This design was run with modified .lib files in place of the original ASAP7 PDK's. Gate delays, capacitances and power were changed (see the excerpt below), so these are not the results of the original ASAP7. The PDK's .lef, .gds and wire RC files are unchanged.

### src/rtl/serial_adder_ctrl.sv
// serial_adder_ctrl: bit-serial adder, one full-adder cell shared LSB-first over WIDTH clocks.
// Optional macro SERIAL_SUB_EN adds a sub port (a-b via inverted b and carry-in of 1).
module serial_adder_ctrl #(
  parameter int WIDTH = 8
) (
  input  logic             clock,
  input  logic             reset,
  input  logic             start,
`ifdef SERIAL_SUB_EN
  input  logic             sub,
`endif
  input  logic [WIDTH-1:0] a,
  input  logic [WIDTH-1:0] b,
  output logic             busy,
  output logic             done,
  output logic [WIDTH-1:0] sum,
  output logic             cout
);
  localparam int CW = $clog2(WIDTH);
  localparam logic [1:0] IDLE = 2'd0, RUN = 2'd1, DONE = 2'd2;
  logic [1:0] state_q, state_d;
  logic [WIDTH-1:0] a_sr_q, a_sr_d, b_sr_q, b_sr_d, sum_q, sum_d;
  logic [CW-1:0] cnt_q, cnt_d;
  logic carry_q, carry_d, cout_q, cout_d;
  logic sub_i, accept, last, fa_s, fa_co;
`ifdef SERIAL_SUB_EN
  assign sub_i = sub;
`else
  assign sub_i = 1'b0;
`endif
  // the single shared full-adder cell, fed from the shift-register LSBs and the carry flop
  assign fa_s   = a_sr_q[0] ^ b_sr_q[0] ^ carry_q;
  assign fa_co  = (a_sr_q[0] & b_sr_q[0]) | (carry_q & (a_sr_q[0] ^ b_sr_q[0]));
  assign accept = start && (state_q != RUN);
  assign last   = cnt_q == CW'(WIDTH - 1);
  always_comb begin
    state_d = state_q;
    a_sr_d  = a_sr_q;
    b_sr_d  = b_sr_q;
    sum_d   = sum_q;
    cnt_d   = cnt_q;
    carry_d = carry_q;
    cout_d  = cout_q;
    if (accept) begin
      state_d = RUN;
      a_sr_d  = a;
      b_sr_d  = sub_i ? ~b : b;
      carry_d = sub_i;
      cnt_d   = '0;
      sum_d   = '0;
      cout_d  = 1'b0;
    end else if (state_q == RUN) begin
      sum_d   = {fa_s, sum_q[WIDTH-1:1]};
      carry_d = fa_co;
      a_sr_d  = a_sr_q >> 1;
      b_sr_d  = b_sr_q >> 1;
      cnt_d   = cnt_q + 1'b1;
      cout_d  = last ? fa_co : cout_q;
      state_d = last ? DONE : RUN;
    end else begin
      state_d = IDLE;
    end
  end
  always_ff @(posedge clock) begin
    if (reset) begin
      state_q <= IDLE;
      a_sr_q  <= '0;
      b_sr_q  <= '0;
      sum_q   <= '0;
      cnt_q   <= '0;
      carry_q <= 1'b0;
      cout_q  <= 1'b0;
    end else begin
      state_q <= state_d;
      a_sr_q  <= a_sr_d;
      b_sr_q  <= b_sr_d;
      sum_q   <= sum_d;
      cnt_q   <= cnt_d;
      carry_q <= carry_d;
      cout_q  <= cout_d;
    end
  end
  assign busy = state_q == RUN;
  assign done = state_q == DONE;
  assign sum  = sum_q;
  assign cout = cout_q;
endmodule
### config.mk
export PLATFORM = asap7
export DESIGN_NAME = serial_adder_ctrl
export DESIGN_NICKNAME = d
export VERILOG_FILES = /design/src/rtl/serial_adder_ctrl.sv
export SDC_FILE = /design/constraint.sdc
export NUM_CORES = 1
export LEC_CHECK = 0
export ABC_AREA = 1
export BUFFER_PORTS_ARGS = -buffer_cell BUFx2_ASAP7_75t_R
export CAP_MARGIN = 5
export CORE_MARGIN = 1
export CORE_UTILIZATION = 30
export CORNER = TC
export CTS_CLUSTER_DIAMETER = 15
export DETAILED_ROUTE_END_ITERATION = 10
export PLACE_DENSITY = 0.55
export SKIP_CTS_REPAIR_TIMING = 1
export SLEW_MARGIN = 10
export SYNTH_ARGS = -nofsm -noshare
export SYNTH_HDL_FRONTEND = slang
export SYNTH_SLANG_ARGS = --single-unit
export TC_NLDM_LIB_FILES = /design/modified/asap7sc7p5t_AO_RVT_TT_nldm_211120.lib /design/modified/asap7sc7p5t_INVBUF_RVT_TT_nldm_220122.lib /design/modified/asap7sc7p5t_OA_RVT_TT_nldm_211120.lib /design/modified/asap7sc7p5t_SIMPLE_RVT_TT_nldm_211120.lib /design/modified/asap7sc7p5t_SEQ_RVT_TT_nldm_220123.lib
### constraint.sdc
# times in ps, capacitances in fF
create_clock -name clock -period 250 [get_ports clock]
set_input_delay 37.5 -clock clock [delete_from_list [all_inputs] [get_ports clock]]
set_output_delay 37.5 -clock clock [all_outputs]
set_load 3 [all_outputs]
### asap7_excerpts/config.mk
# From asap7/config.mk (excerpt)
# A value set with ?= is a default, which the design's own settings replace.
export DONT_USE_CELLS          = *x1p*_ASAP7* *xp*_ASAP7*
export DONT_USE_CELLS          += SDF* ICG*
export IO_PLACER_H             ?= M4
export IO_PLACER_V             ?= M5
export MIN_ROUTING_LAYER       ?= M2
export MIN_CLK_ROUTING_LAYER   ?= M4
export MAX_ROUTING_LAYER       ?= M7
### asap7_excerpts/tech.lef
# From asap7/lef/asap7_tech_1x_201209.lef (excerpt)
LAYER M2
  TYPE ROUTING ;
  DIRECTION HORIZONTAL ;
  WIDTH 0.018 ;
  PITCH 0.045 0.036 ;
END M2
LAYER M3
  TYPE ROUTING ;
  DIRECTION VERTICAL ;
  PITCH 0.036 ;
  WIDTH 0.018 ;
END M3
LAYER M4
  TYPE ROUTING ;
  DIRECTION HORIZONTAL ;
  PITCH 0.048 ;
  WIDTH 0.024 ;
END M4
LAYER M5
  TYPE ROUTING ;
  DIRECTION VERTICAL ;
  PITCH 0.048 ;
  WIDTH 0.024 ;
END M5
LAYER M6
  TYPE ROUTING ;
  DIRECTION HORIZONTAL ;
  PITCH 0.064 ;
  WIDTH 0.032 ;
END M6
LAYER M7
  TYPE ROUTING ;
  DIRECTION VERTICAL ;
  PITCH 0.064 ;
  WIDTH 0.032 ;
  TYPE ROUTING ;
  DIRECTION VERTICAL ;
END M7
# From asap7/lef/asap7sc7p5t_28_R_1x_220121a.lef (excerpt)
SITE asap7sc7p5t
  CLASS CORE ;
  SIZE 0.054 BY 0.270 ;
END asap7sc7p5t
### asap7_excerpts/setRC.tcl
# From asap7/setRC.tcl (excerpt)
# Resistance in kohm and capacitance in fF, per um of wire. Final timing uses extracted values instead.
set_layer_rc -layer M2 -resistance 4.62311E-02 -capacitance 1.84542E-01
set_layer_rc -layer M3 -resistance 3.63251E-02 -capacitance 1.53955E-01
set_layer_rc -layer M4 -resistance 2.03083E-02 -capacitance 1.89434E-01
set_layer_rc -layer M5 -resistance 1.93005E-02 -capacitance 1.71593E-01
set_layer_rc -layer M6 -resistance 1.18619E-02 -capacitance 1.76146E-01
set_layer_rc -layer M7 -resistance 1.25311E-02 -capacitance 1.47030E-01
set_wire_rc -signal -resistance 3.23151E-02 -capacitance 1.73323E-01
set_wire_rc -clock -resistance 5.13971E-02 -capacitance 1.44549E-01
### asap7_excerpts/modified/cells.lib
/* Modified .lib (not the original ASAP7 values) */
/* Excerpt of the modified library that the flow read. It holds, for a selection of cell families,
   the type with the most instances after synthesis (run 1). It also covers part of the worst setup
   path after layout (run 1). Some of that path's arcs have their delay table, with only the index
   points near the path's slews and loads. The other tables are samples, cut to their first index
   points. Units and nominal conditions, the same in each file, are given once. Other cells,
   attributes and tables are omitted. */
/* /design/modified/asap7sc7p5t_AO_RVT_TT_nldm_211120.lib (modified) */
library (asap7sc7p5t_AO_RVT_TT_nldm_211120) {
  delay_model : table_lookup;
  capacitive_load_unit (1,ff);
  leakage_power_unit : "1pW";
  time_unit : "1ps";
  voltage_unit : "1V";
  nom_voltage : 0.7;
  lu_table_template (delay_template_7x7_x1) {
    variable_1 : input_net_transition;
    variable_2 : total_output_net_capacitance;
  }
  cell (AOI21x1_ASAP7_75t_R) {
    area : 0.11664;
    leakage_power () {
      value : 95.2193;
    }
    pin (Y) {
      direction : output;
      function : "(!A1 * !B) + (!A2 * !B)";
      max_capacitance : 23.04;
      timing () {
        related_pin : "A1";
        timing_sense : negative_unate;
        timing_type : combinational;
        cell_rise (delay_template_7x7_x1) {
          index_1 ("5, 10, 20");
          index_2 ("0.36, 0.72, 1.44");
          values ( \
            "11.7603, 13.9596, 18.1856", \
            "13.5554, 15.7339, 19.9851", \
            "16.2338, 18.8563, 23.5806" \
          );
        }
      }
    }
    pin (A1) {
      direction : input;
      capacitance : 0.923392;
      rise_capacitance : 0.912029;
      fall_capacitance : 0.923392;
    }
    pin (A2) {
      direction : input;
      capacitance : 0.79953;
      rise_capacitance : 0.79953;
      fall_capacitance : 0.798846;
    }
    pin (B) {
      direction : input;
      capacitance : 0.941527;
      rise_capacitance : 0.941527;
      fall_capacitance : 0.939892;
    }
  }
}
/* /design/modified/asap7sc7p5t_INVBUF_RVT_TT_nldm_220122.lib (modified) */
library (asap7sc7p5t_INVBUF_RVT_TT_nldm_211120) {
  lu_table_template (delay_template_7x7_x1) {
    variable_1 : input_net_transition;
    variable_2 : total_output_net_capacitance;
  }
  cell (BUFx3_ASAP7_75t_R) {
    area : 0.08748;
    pin (Y) {
      direction : output;
      function : "A";
      max_capacitance : 92.16;
      timing () {
        related_pin : "A";
        timing_sense : positive_unate;
        timing_type : combinational;
        cell_fall (delay_template_7x7_x1) {
          index_1 ("20, 40, 80");
          index_2 ("1.44, 2.88, 5.76");
          values ( \
            "24.2248, 26.66, 30.7701", \
            "31.0515, 33.6134, 37.8597", \
            "40.4822, 43.2384, 47.7324" \
          );
        }
      }
    }
    pin (A) {
      direction : input;
      capacitance : 0.635886;
      rise_capacitance : 0.635886;
      fall_capacitance : 0.635862;
    }
  }
  cell (BUFx6f_ASAP7_75t_R) {
    area : 0.1458;
    leakage_power () {
      value : 417.457;
    }
    pin (Y) {
      direction : output;
      function : "A";
      max_capacitance : 184.32;
      timing () {
        related_pin : "A";
        timing_sense : positive_unate;
        timing_type : combinational;
        cell_fall (delay_template_7x7_x1) {
          index_1 ("5, 10, 20");
          index_2 ("2.88, 5.76");
          values ( \
            "17.4414, 19.9147", \
            "19.4544, 21.9298", \
            "23.3864, 25.8268" \
          );
        }
      }
    }
    pin (A) {
      direction : input;
      capacitance : 1.2149;
      rise_capacitance : 1.21371;
      fall_capacitance : 1.2149;
    }
  }
  cell (INVx1_ASAP7_75t_R) {
    area : 0.04374;
    leakage_power () {
      value : 46.0429;
    }
    pin (Y) {
      direction : output;
      function : "!A";
      max_capacitance : 46.08;
      timing () {
        related_pin : "A";
        timing_sense : negative_unate;
        timing_type : combinational;
        cell_rise (delay_template_7x7_x1) {
          index_1 ("5, 10, 20");
          index_2 ("0.72, 1.44, 2.88");
          values ( \
            "6.14736, 8.75871, 13.8622", \
            "7.74243, 10.3382, 15.4085", \
            "10.3179, 13.5891, 18.8365" \
          );
        }
      }
    }
    pin (A) {
      direction : input;
      capacitance : 0.551736;
      rise_capacitance : 0.551736;
      fall_capacitance : 0.551486;
    }
  }
}
/* /design/modified/asap7sc7p5t_OA_RVT_TT_nldm_211120.lib (modified) */
library (asap7sc7p5t_OA_RVT_TT_nldm_211120) {
  lu_table_template (delay_template_7x7_x1) {
    variable_1 : input_net_transition;
    variable_2 : total_output_net_capacitance;
  }
  power_lut_template (power_template_7x7_x1) {
    variable_1 : input_transition_time;
    variable_2 : total_output_net_capacitance;
  }
  cell (OAI21x1_ASAP7_75t_R) {
    area : 0.11664;
    leakage_power () {
      value : 140.085;
    }
    pin (Y) {
      direction : output;
      function : "(!A1 * !A2) + (!B)";
      max_capacitance : 46.08;
      timing () {
        related_pin : "A1";
        timing_sense : negative_unate;
        timing_type : combinational;
        cell_rise (delay_template_7x7_x1) {
          index_1 ("5, 10, 20");
          index_2 ("0.72, 1.44");
          values ( \
            "11.4681, 14.6314", \
            "13.1519, 16.347", \
            "16.6447, 20.0055" \
          );
        }
      }
      internal_power () {
        related_pin : "B";
        when : "(!A1 * A2)";
        rise_power (power_template_7x7_x1) {
          index_1 ("5, 10");
          index_2 ("0.72, 1.44, 2.88");
          values ( \
            "0.343416, 0.347105, 0.353031", \
            "0.333413, 0.340093, 0.342521" \
          );
        }
      }
    }
    pin (A1) {
      direction : input;
      capacitance : 0.978912;
      rise_capacitance : 0.978912;
      fall_capacitance : 0.965404;
    }
    pin (A2) {
      direction : input;
      capacitance : 0.838197;
      rise_capacitance : 0.838197;
      fall_capacitance : 0.838131;
    }
    pin (B) {
      direction : input;
      capacitance : 1.10061;
      rise_capacitance : 1.09872;
      fall_capacitance : 1.10061;
    }
  }
}
/* /design/modified/asap7sc7p5t_SIMPLE_RVT_TT_nldm_211120.lib (modified) */
library (asap7sc7p5t_SIMPLE_RVT_TT_nldm_211120) {
  lu_table_template (delay_template_7x7_x1) {
    variable_1 : input_net_transition;
    variable_2 : total_output_net_capacitance;
  }
  power_lut_template (power_template_7x7_x1) {
    variable_1 : input_transition_time;
    variable_2 : total_output_net_capacitance;
  }
  cell (AND2x4_ASAP7_75t_R) {
    area : 0.1458;
    pin (Y) {
      direction : output;
      function : "(A * B)";
      max_capacitance : 184.32;
      timing () {
        related_pin : "A";
        timing_sense : positive_unate;
        timing_type : combinational;
        cell_fall (delay_template_7x7_x1) {
          index_1 ("5, 10, 20, 40");
          index_2 ("2.88, 5.76");
          values ( \
            "16.9769, 19.6888", \
            "18.5139, 21.2314", \
            "21.7795, 24.5123", \
            "27.6721, 30.4029" \
          );
        }
      }
    }
    pin (A) {
      direction : input;
      capacitance : 1.16601;
      rise_capacitance : 1.16601;
      fall_capacitance : 1.14016;
    }
    pin (B) {
      direction : input;
      capacitance : 1.12452;
      rise_capacitance : 1.12341;
      fall_capacitance : 1.12452;
    }
  }
  cell (AND3x1_ASAP7_75t_R) {
    area : 0.08748;
    leakage_power () {
      value : 97.7372;
    }
    pin (Y) {
      direction : output;
      function : "(A * B * C)";
      max_capacitance : 46.08;
    }
    pin (A) {
      direction : input;
      capacitance : 0.672321;
      rise_capacitance : 0.671576;
      fall_capacitance : 0.672321;
    }
    pin (B) {
      direction : input;
      capacitance : 0.630437;
      rise_capacitance : 0.630437;
      fall_capacitance : 0.616855;
    }
    pin (C) {
      direction : input;
      capacitance : 0.629611;
      rise_capacitance : 0.629611;
      fall_capacitance : 0.614776;
    }
  }
  cell (FAx1_ASAP7_75t_R) {
    area : 0.20412;
    leakage_power () {
      value : 123.07;
    }
    pin (CON) {
      direction : output;
      function : "(!A * !B) + (!A * !CI) + (!B * !CI)";
      max_capacitance : 46.08;
      timing () {
        related_pin : "A";
        timing_sense : negative_unate;
        timing_type : combinational;
        cell_rise (delay_template_7x7_x1) {
          index_1 ("5, 10, 20");
          index_2 ("0.72, 1.44");
          values ( \
            "21.1779, 27.3904", \
            "22.942, 29.2137", \
            "26.0985, 32.3624" \
          );
        }
      }
    }
    pin (SN) {
      direction : output;
      function : "(A * B * !CI) + (A * !B * CI) + (!A * B * CI) + (!A * !B * !CI)";
      max_capacitance : 46.08;
    }
    pin (A) {
      direction : input;
      capacitance : 1.6808;
      rise_capacitance : 1.67743;
      fall_capacitance : 1.6808;
    }
    pin (B) {
      direction : input;
      capacitance : 1.83697;
      rise_capacitance : 1.83619;
      fall_capacitance : 1.83697;
    }
    pin (CI) {
      direction : input;
      capacitance : 1.3749;
      rise_capacitance : 1.37292;
      fall_capacitance : 1.3749;
    }
  }
  cell (NAND2x1_ASAP7_75t_R) {
    area : 0.08748;
    leakage_power () {
      value : 49.2672;
    }
    pin (Y) {
      direction : output;
      function : "(!A) + (!B)";
      max_capacitance : 46.08;
      timing () {
        related_pin : "A";
        timing_sense : negative_unate;
        timing_type : combinational;
        cell_rise (delay_template_7x7_x1) {
          index_1 ("5, 10, 20");
          index_2 ("0.72, 1.44");
          values ( \
            "13.1789, 16.9435", \
            "15.3575, 19.2456", \
            "20.0034, 23.8182" \
          );
        }
      }
      internal_power () {
        related_pin : "B";
        rise_power (power_template_7x7_x1) {
          index_1 ("5, 10");
          index_2 ("0.72, 1.44");
          values ( \
            "0.137665, 0.143142", \
            "0.13225, 0.13654" \
          );
        }
      }
    }
    pin (A) {
      direction : input;
      capacitance : 0.782245;
      rise_capacitance : 0.782245;
      fall_capacitance : 0.753637;
    }
    pin (B) {
      direction : input;
      capacitance : 0.782361;
      rise_capacitance : 0.781186;
      fall_capacitance : 0.782361;
    }
  }
  cell (NOR2x1_ASAP7_75t_R) {
    area : 0.08748;
    leakage_power () {
      value : 64.8296;
    }
    pin (Y) {
      direction : output;
      function : "(!A * !B)";
      max_capacitance : 46.08;
      timing () {
        related_pin : "A";
        timing_sense : negative_unate;
        timing_type : combinational;
        cell_rise (delay_template_7x7_x1) {
          index_1 ("5, 10, 20");
          index_2 ("0.72, 1.44, 2.88");
          values ( \
            "12.4398, 16.2004, 23.6087", \
            "14.4552, 18.2454, 25.6922", \
            "17.655, 21.8725, 29.3593" \
          );
        }
      }
    }
    pin (A) {
      direction : input;
      capacitance : 1.14155;
      rise_capacitance : 1.09867;
      fall_capacitance : 1.14155;
    }
    pin (B) {
      direction : input;
      capacitance : 1.15959;
      rise_capacitance : 1.15959;
      fall_capacitance : 1.15677;
    }
  }
}
/* /design/modified/asap7sc7p5t_SEQ_RVT_TT_nldm_220123.lib (modified) */
library (asap7sc7p5t_SEQ_RVT_TT_nldm_220123) {
  lu_table_template (delay_template_7x7) {
    variable_1 : input_net_transition;
    variable_2 : total_output_net_capacitance;
  }
  power_lut_template (passive_power_template_7x1) {
    variable_1 : input_transition_time;
  }
  cell (DFFHQNx1_ASAP7_75t_R) {
    area : 0.2916;
    leakage_power () {
      value : 121.761;
    }
    pin (QN) {
      direction : output;
      function : "IQN";
      max_capacitance : 46.08;
      timing () {
        related_pin : "CLK";
        timing_sense : non_unate;
        timing_type : rising_edge;
        cell_fall (delay_template_7x7) {
          index_1 ("10, 20, 40, 80");
          index_2 ("1.44, 2.88");
          values ( \
            "70.6948, 81.9222", \
            "75.1132, 86.3383", \
            "82.713, 93.9358", \
            "93.1573, 104.386" \
          );
        }
      }
    }
    pin (CLK) {
      direction : input;
      capacitance : 0.498473;
      rise_capacitance : 0.49819;
      fall_capacitance : 0.498473;
      internal_power () {
        when : "(!D * !QN)";
        fall_power (passive_power_template_7x1) {
          index_1 ("5, 10");
          values ( \
            "0.487761, 0.484844" \
          );
        }
      }
    }
    pin (D) {
      direction : input;
      capacitance : 0.586763;
      rise_capacitance : 0.586763;
      fall_capacitance : 0.583491;
    }
    ff (IQN,IQNN) {
      clocked_on : "CLK";
      next_state : "!D";
    }
  }
}
# results with the modified .lib
The excerpt's cells in the synthesized netlist (run 1)
{ "synth_cells_by_type": {"columns": ["lib_cell", "count", "area_um2"], "rows": [
  ["INVx1", 47, 2.056],
  ["OAI21x1", 40, 4.666],
  ["DFFHQNx1", 31, 9.040],
  ["NAND2x1", 29, 2.537],
  ["AND3x1", 23, 2.012],
  ["BUFx6f", 3, 0.437],
  ["NOR2x1", 2, 0.175],
  ["FAx1", 1, 0.204],
  ["AND2x4", 1, 0.146],
  ["AOI21x1", 1, 0.117],
  ["BUFx3", 1, 0.087],
  ["types not in the excerpt (9)", 33, 3.091],
  ["all cells", 212, 24.567]
]} }

Worst setup path after layout (run 1), arc by arc
Extracted parasitics: loads include the wires, and delays are computed at the effective capacitance, not at the whole load.
{ "layout_path_start": {"path_kind": "register to output", "launch_clk_at_ps": 56.2} }
{ "layout_path_arcs": {"columns": ["lib_cell", "arc", "edges", "input_wire_delay_ps", "in_slew_ps", "fanout", "output_load_fF", "cell_delay_ps", "out_arrival_ps"], "rows": [
  ["DFFHQNx1", "CLK -> QN", "rise -> fall", 0.0, 33.6, 2, 1.49, 80.7, 136.8],
  ["BUFx3", "A -> Y", "fall -> fall", 0.1, 34.2, 2, 2.31, 30.6, 167.5],
  ["AND2x4", "A -> Y", "fall -> fall", 0.1, 11.9, 4, 3.55, 19.6, 187.2],
  ["BUFx6f", "A -> Y", "fall -> fall", 0.2, 9.8, 3, 2.86, 19.2, 206.7],
  ["BUFx6f", "A -> Y", "fall -> fall", 0.3, 8.8, 1, 3.28, 19.1, 226.1]
]} }
{ "layout_path_end": {"t_arrival_ps": 226.6, "t_required_ps": 212.5, "slack_ps": -14.1} }

# results with the modified .lib
==> flow_summary.ini, run 1 <==
[setup_path]
criticalPathCategory = flop to output pin
worstPathRequired_ps = 213
end_kind = output pin
crit_start = state_q[1]
cp_max_fo = 4
cp.arrival_ps = 227
crit-reg2reg-launch = state_q[1]
worstSetupStartpointType = flop

[layout]
layout.nets = 281
post-route-util_pct = 38.6
seq_area_um2 = 9.04
n_antenna_cell = 0
fill_cells = 453
synthToLayoutAreaGrowth_pct = 26.1
multi_input_area_um2 = 12.0
drive_gt1_share_pct = 34.4

[floorplanning]
dieArea_um2 = 122
placementRows = 33
fp.dieH_um = 11.0
coreArea_um2 = 80.4
fp.dieW_um = 11.0
initial_core_util_pct = 30.6
io_pins = 30

[min_path]
holdCritStartpoint = b[1]
hold_path_class = primary input to flop

[timing]
finalMaxSlewViolations = 0
slew_headroom_pct = 76.7
finalSetupViolCount = 10
hold_violations = 0
fin_crit_sh_pct = 106
clock-skew-final_ps = 4.36
rsz0062_at_grt = yes
fin_ws_ps = -14.1
fin_crit_ps = 264
fmax_ghz = 3.79
tightest_slew_ps = 74.6

[run]
maxCapViolations = 0

[synthesis]
syn_inst = 212
synth_compound_area_share_pct = 19.5
seq_area_frac_synth_pct = 36.8
synth_xor_area_share_pct = 0
yosysWarnings = 1
synth_nets = 232
synth_top_cell_by_area = DFFHQNx1
synth_area_um2 = 24.6
synth_ff_type = DFFHQNx1
synth_comb_area_leader = simple AND/OR/NAND/NOR gates
synth_fa_ha_area_share_pct = 0.831
synth_most_common_cell = INVx1
synth_area_leaders = DFFHQNx1 (37%), OAI21x1 (19%), NAND2x1 (10%)
netlist.area_leader.share_pct = 36.8
ys_types = 20
synth_commonest_cells = INVx1 (47), OAI21x1 (40), DFFHQNx1 (31)
async_flop_share_pct = 0
synth_simple_gate_area_share_pct = 26.4
synth-seq-cells = 31
avgSynthCellArea_um2 = 0.116

[status]
status = finished with violations
violations = setup timing

[detailed_routing]
drcViolationCount = 0
wl_per_cell_um = 1.32
first_pass_iters = 2
vias = 1640
final_antenna_net_count = 0
viasPerCell = 5.00
drt_iter0_drc = 34
wl_um = 434

[power]
swShare_pct = 32.7
clockPowerShare_pct = 29.5
p_seq_share_pct = 49.7
p_int_mw = 0.179
power.leakage_nw = 23.6
peakVddDrop_v = 0.00209
p_sw_mw = 0.0867
p_per_area_mw_per_mm2 = 8570
pwr-share-comb_pct = 20.8

[clock_network]
cts.htree.levels = 2
numCtsBuffers = 5
cts.sinks = 31
cts_tree = done
cts_buffer_depth = 2
clkLatencyLatePin_ps = 56
root_buffer = BUFx2
path_clk_slew_ps = 34

[placement]
port_buffers = 29
pre_cts_ws_ps = 2.30
place_congestion = 0.509
hpwl_um = 295

[global_route]
overflow = 0
track_usage_pct = 4.18
grt_pass1_wl_um = 662
grt_max_degree = 26
grt_pass1_vias = 1553
-- power groups by stage --
stage | sequential (mW) | clock, mW | combinational [mW]
after floorplan | 0.137 | 0 | 0.0399
after global placement | 0.138 | 0 | 0.0454
after detailed placement | 0.138 | 0 | 0.0456
after CTS | 0.132 | 0.0811 | 0.0457
after global routing | 0.132 | 0.0845 | 0.0585
final | 0.132 | 0.0783 | 0.0552
-- logic make-up (layout without fill, tap and decap cells) --
logic type,Yosys count,count (layout)
simple gates,70,72
flops,31,31
buf+inv,69,117
compound gates,41,41
fa+ha+maj,1,1
-- worst paths after layout --
check | to | slack (ps) | depth (start not counted)
setup / recovery | busy | -14 | 4
hold / removal | b_sr_q[1] | 4 | 4
hold reg to reg | sum[0] | 75 | 2
setup reg to reg | b_sr_q[4] | -8 | 8
-- per-stage QoR --
stage / total power, mW / instances / hold slack (ps) / instance area (um^2) / setup TNS (ps)
floorplan: 0.177 / 212 / 52.5 / 24.6 / 0
global placement: 0.183 / 304 / 73.5 / 28.1 / 0
detailed placement: 0.183 / 304 / 73.8 / 28.1 / 0
CTS: 0.259 / 312 / -0.187 / 28.7 / -76.2
global route: 0.275 / 328 / 1.43 / 31.0 / -181
finish: 0.265 / 328 / 4.38 / 31.0 / -51.6
-- layer usage --
layer | vias up | track usage, % | routed length, um
M1 | 731 | - | -
M2 | 837 | 9.38 | 195
M3 | 55 | 7.58 | 194
M4 | 17 | 2.10 | 29
M5 | 0 | 1.54 | 13
M6 | 0 | 0 | 0
M7 | - | 0 | 0
-- state kept, by name (all words and copies together), names as in the netlist --
name,cells
cnt_q,3
carry_q,1
sum,8
a_sr_q,8
state_q,2
cout,1
b_sr_q,8
-- worst max-delay path, cell delays in order, from the launching register on --
cell	delay, ps
DFFHQNx1	81
BUFx3	31
AND2x4	20
BUFx6f	19
BUFx6f	19
-- cell usage in the layout (no fill, tap or decap), types with 9 or more instances in the layout --
master and instances:
AND2x2 9, AND3x1 23, BUFx2 35, BUFx3 11
DFFHQNx1 31, INVx1 47, INVx2 11, NAND2x1 26
OAI21x1 40
-- layout make-up --
class                   count  area share [%]
multi-input cells         114            38.7
well taps                  66            6.21
flip-flops and latches     31            29.2
inverters                  59            8.94
clock buffers               8            2.16
repair buffers             50            14.8
Power figures use the tool's default switching activity.
==> run 2, diff against run 1 <==
- BUFFER_PORTS_ARGS: -buffer_cell BUFx2_ASAP7_75t_R -> default
- DONT_BUFFER_PORTS: default -> 1
- PLACE_DENSITY: 0.55 -> 0.52
# results with the modified .lib
==> flow_summary.ini, run 2 (same netlist as run 1, synthesis figures left out) <==
[setup_path]
worstPathRequired_ps = 213
worstSetupStartpointType = flop
crit_end = busy
end_kind = output pin
reg2reg_slack_ps = 4
regToRegEndpoint = a_sr_q[4]
crit-reg2reg-launch = state_q[1]
rr_worst_depth = 8
crit_start = state_q[1]
criticalPathCategory = flop to output pin
cp_max_fo = 5
cp.arrival_ps = 208

[run]
maxCapViolations = 0

[global_route]
grt_pass1_wl_um = 633
track_usage_pct = 4.14
grt_max_degree = 29
grt_pass1_vias = 1366
overflow = 0

[timing]
rsz0062_at_grt = yes
finalSetupViolCount = 0
fin_setup_tns_ps = 0
tightest_slew_ps = 87.5
hold_violations = 0
finalMaxSlewViolations = 0
fin_crit_ps = 246
clock-skew-final_ps = 5.24
fmax_ghz = 4.07
slew_headroom_pct = 72.6
fin_crit_sh_pct = 98.4

[detailed_routing]
viasPerCell = 5.16
first_pass_iters = 2
drcViolationCount = 0
drt_iter0_drc = 32
vias = 1615
wl_per_cell_um = 1.32
final_antenna_net_count = 0
wl_um = 412

[layout]
final_cell_mix = INVx1 (47), OAI21x1 (40), DFFHQNx1 (31), BUFx2 (28), NAND2x1 (27)
layout.nets = 266
fill_cells = 410
drive_gt1_share_pct = 30.0
synthToLayoutAreaGrowth_pct = 19.6
mostFrequentLayoutCell = INVx1
n_antenna_cell = 0

[placement]
hpwl_um = 293
port_buffers = 0
place_congestion = 0.524

[clock_network]
numCtsBuffers = 5
cts_tree = done
path_clk_slew_ps = 34
cts.sinks = 31
cts.htree.levels = 2
clkLatencyLatePin_ps = 57
root_buffer = BUFx2
cts_buffer_depth = 2

[floorplanning]
fp.dieH_um = 11.0
dieArea_um2 = 122
io_pins = 30
initial_core_util_pct = 30.6
fp.dieW_um = 11.0
coreArea_um2 = 80.4
placementRows = 33

[power]
p_per_area_mw_per_mm2 = 8890
power.leakage_nw = 21.1
peakVddDrop_v = 0.00185
power_mw = 0.261

[status]
status = complete, no violations

[min_path]
hold_path_class = primary input to flop
## run 2: per-layer routing
metal / up-vias / GRT usage (%) / wire (um)
M2: 833 / 9.35 / 186
M6: 0 / 0 / 0
M3: 66 / 7.23 / 181
M5: 0 / 1.50 / 12
M1: 699 / - / -
M7: - / 0 / 0
M4: 17 / 2.40 / 31
## run 2: cell type report
cell class	instances	area, um^2	share of cell area, %
clock buffers	8	0.671	2.28
well taps	66	1.92	6.55
repair buffers	37	3.32	11.3
flip-flops and latches	31	9.04	30.8
multi-input cells	112	11.6	39.7
inverters	59	2.77	9.43
## run 2: worst min-delay path by stage
stage	start	endpoint	cells after the start
global route	b[1]	b_sr_q[1]	4
global placement	b[7]	b_sr_q[7]	3
finish	b[1]	b_sr_q[1]	4
floorplan	reset	a_sr_q[7]	3
CTS	b[7]	b_sr_q[7]	3
detailed placement	b[3]	b_sr_q[3]	3
## run 2: power breakdown
| group | total (mW) | internal, mW | switching [mW] | leakage [nW] |
|---|---|---|---|---|
| logic | 0.0503 | 0.0195 | 0.0308 | 16.7 |
| clock network | 0.0788 | 0.0270 | 0.0518 | 0.696 |
| registers | 0.132 | 0.130 | 0.00243 | 3.64 |
| total | 0.261 | 0.176 | 0.0850 | 21.1 |
## run 2: critical path, stage by stage, from the launching register on
cell	delay, ps
DFFHQNx1	79
BUFx3	30
AND2x4	20
BUFx6f	21
## run 2: metrics by stage
stage          cells  area, um^2  utilization, %  hold slack, ps  worst slack (ps)
2_1_floorplan    212        24.6               -            52.5              10.2
3_3_place_gp     275        25.9            32.3            54.2              11.0
5_1_grt          313        29.4            36.6           0.464             -5.85
4_1_cts          283        26.6            33.1           -19.7             -23.8
3_5_place_dp     275        25.9            32.3            54.7              9.55
6_report         313        29.4            36.6            3.66              4.07
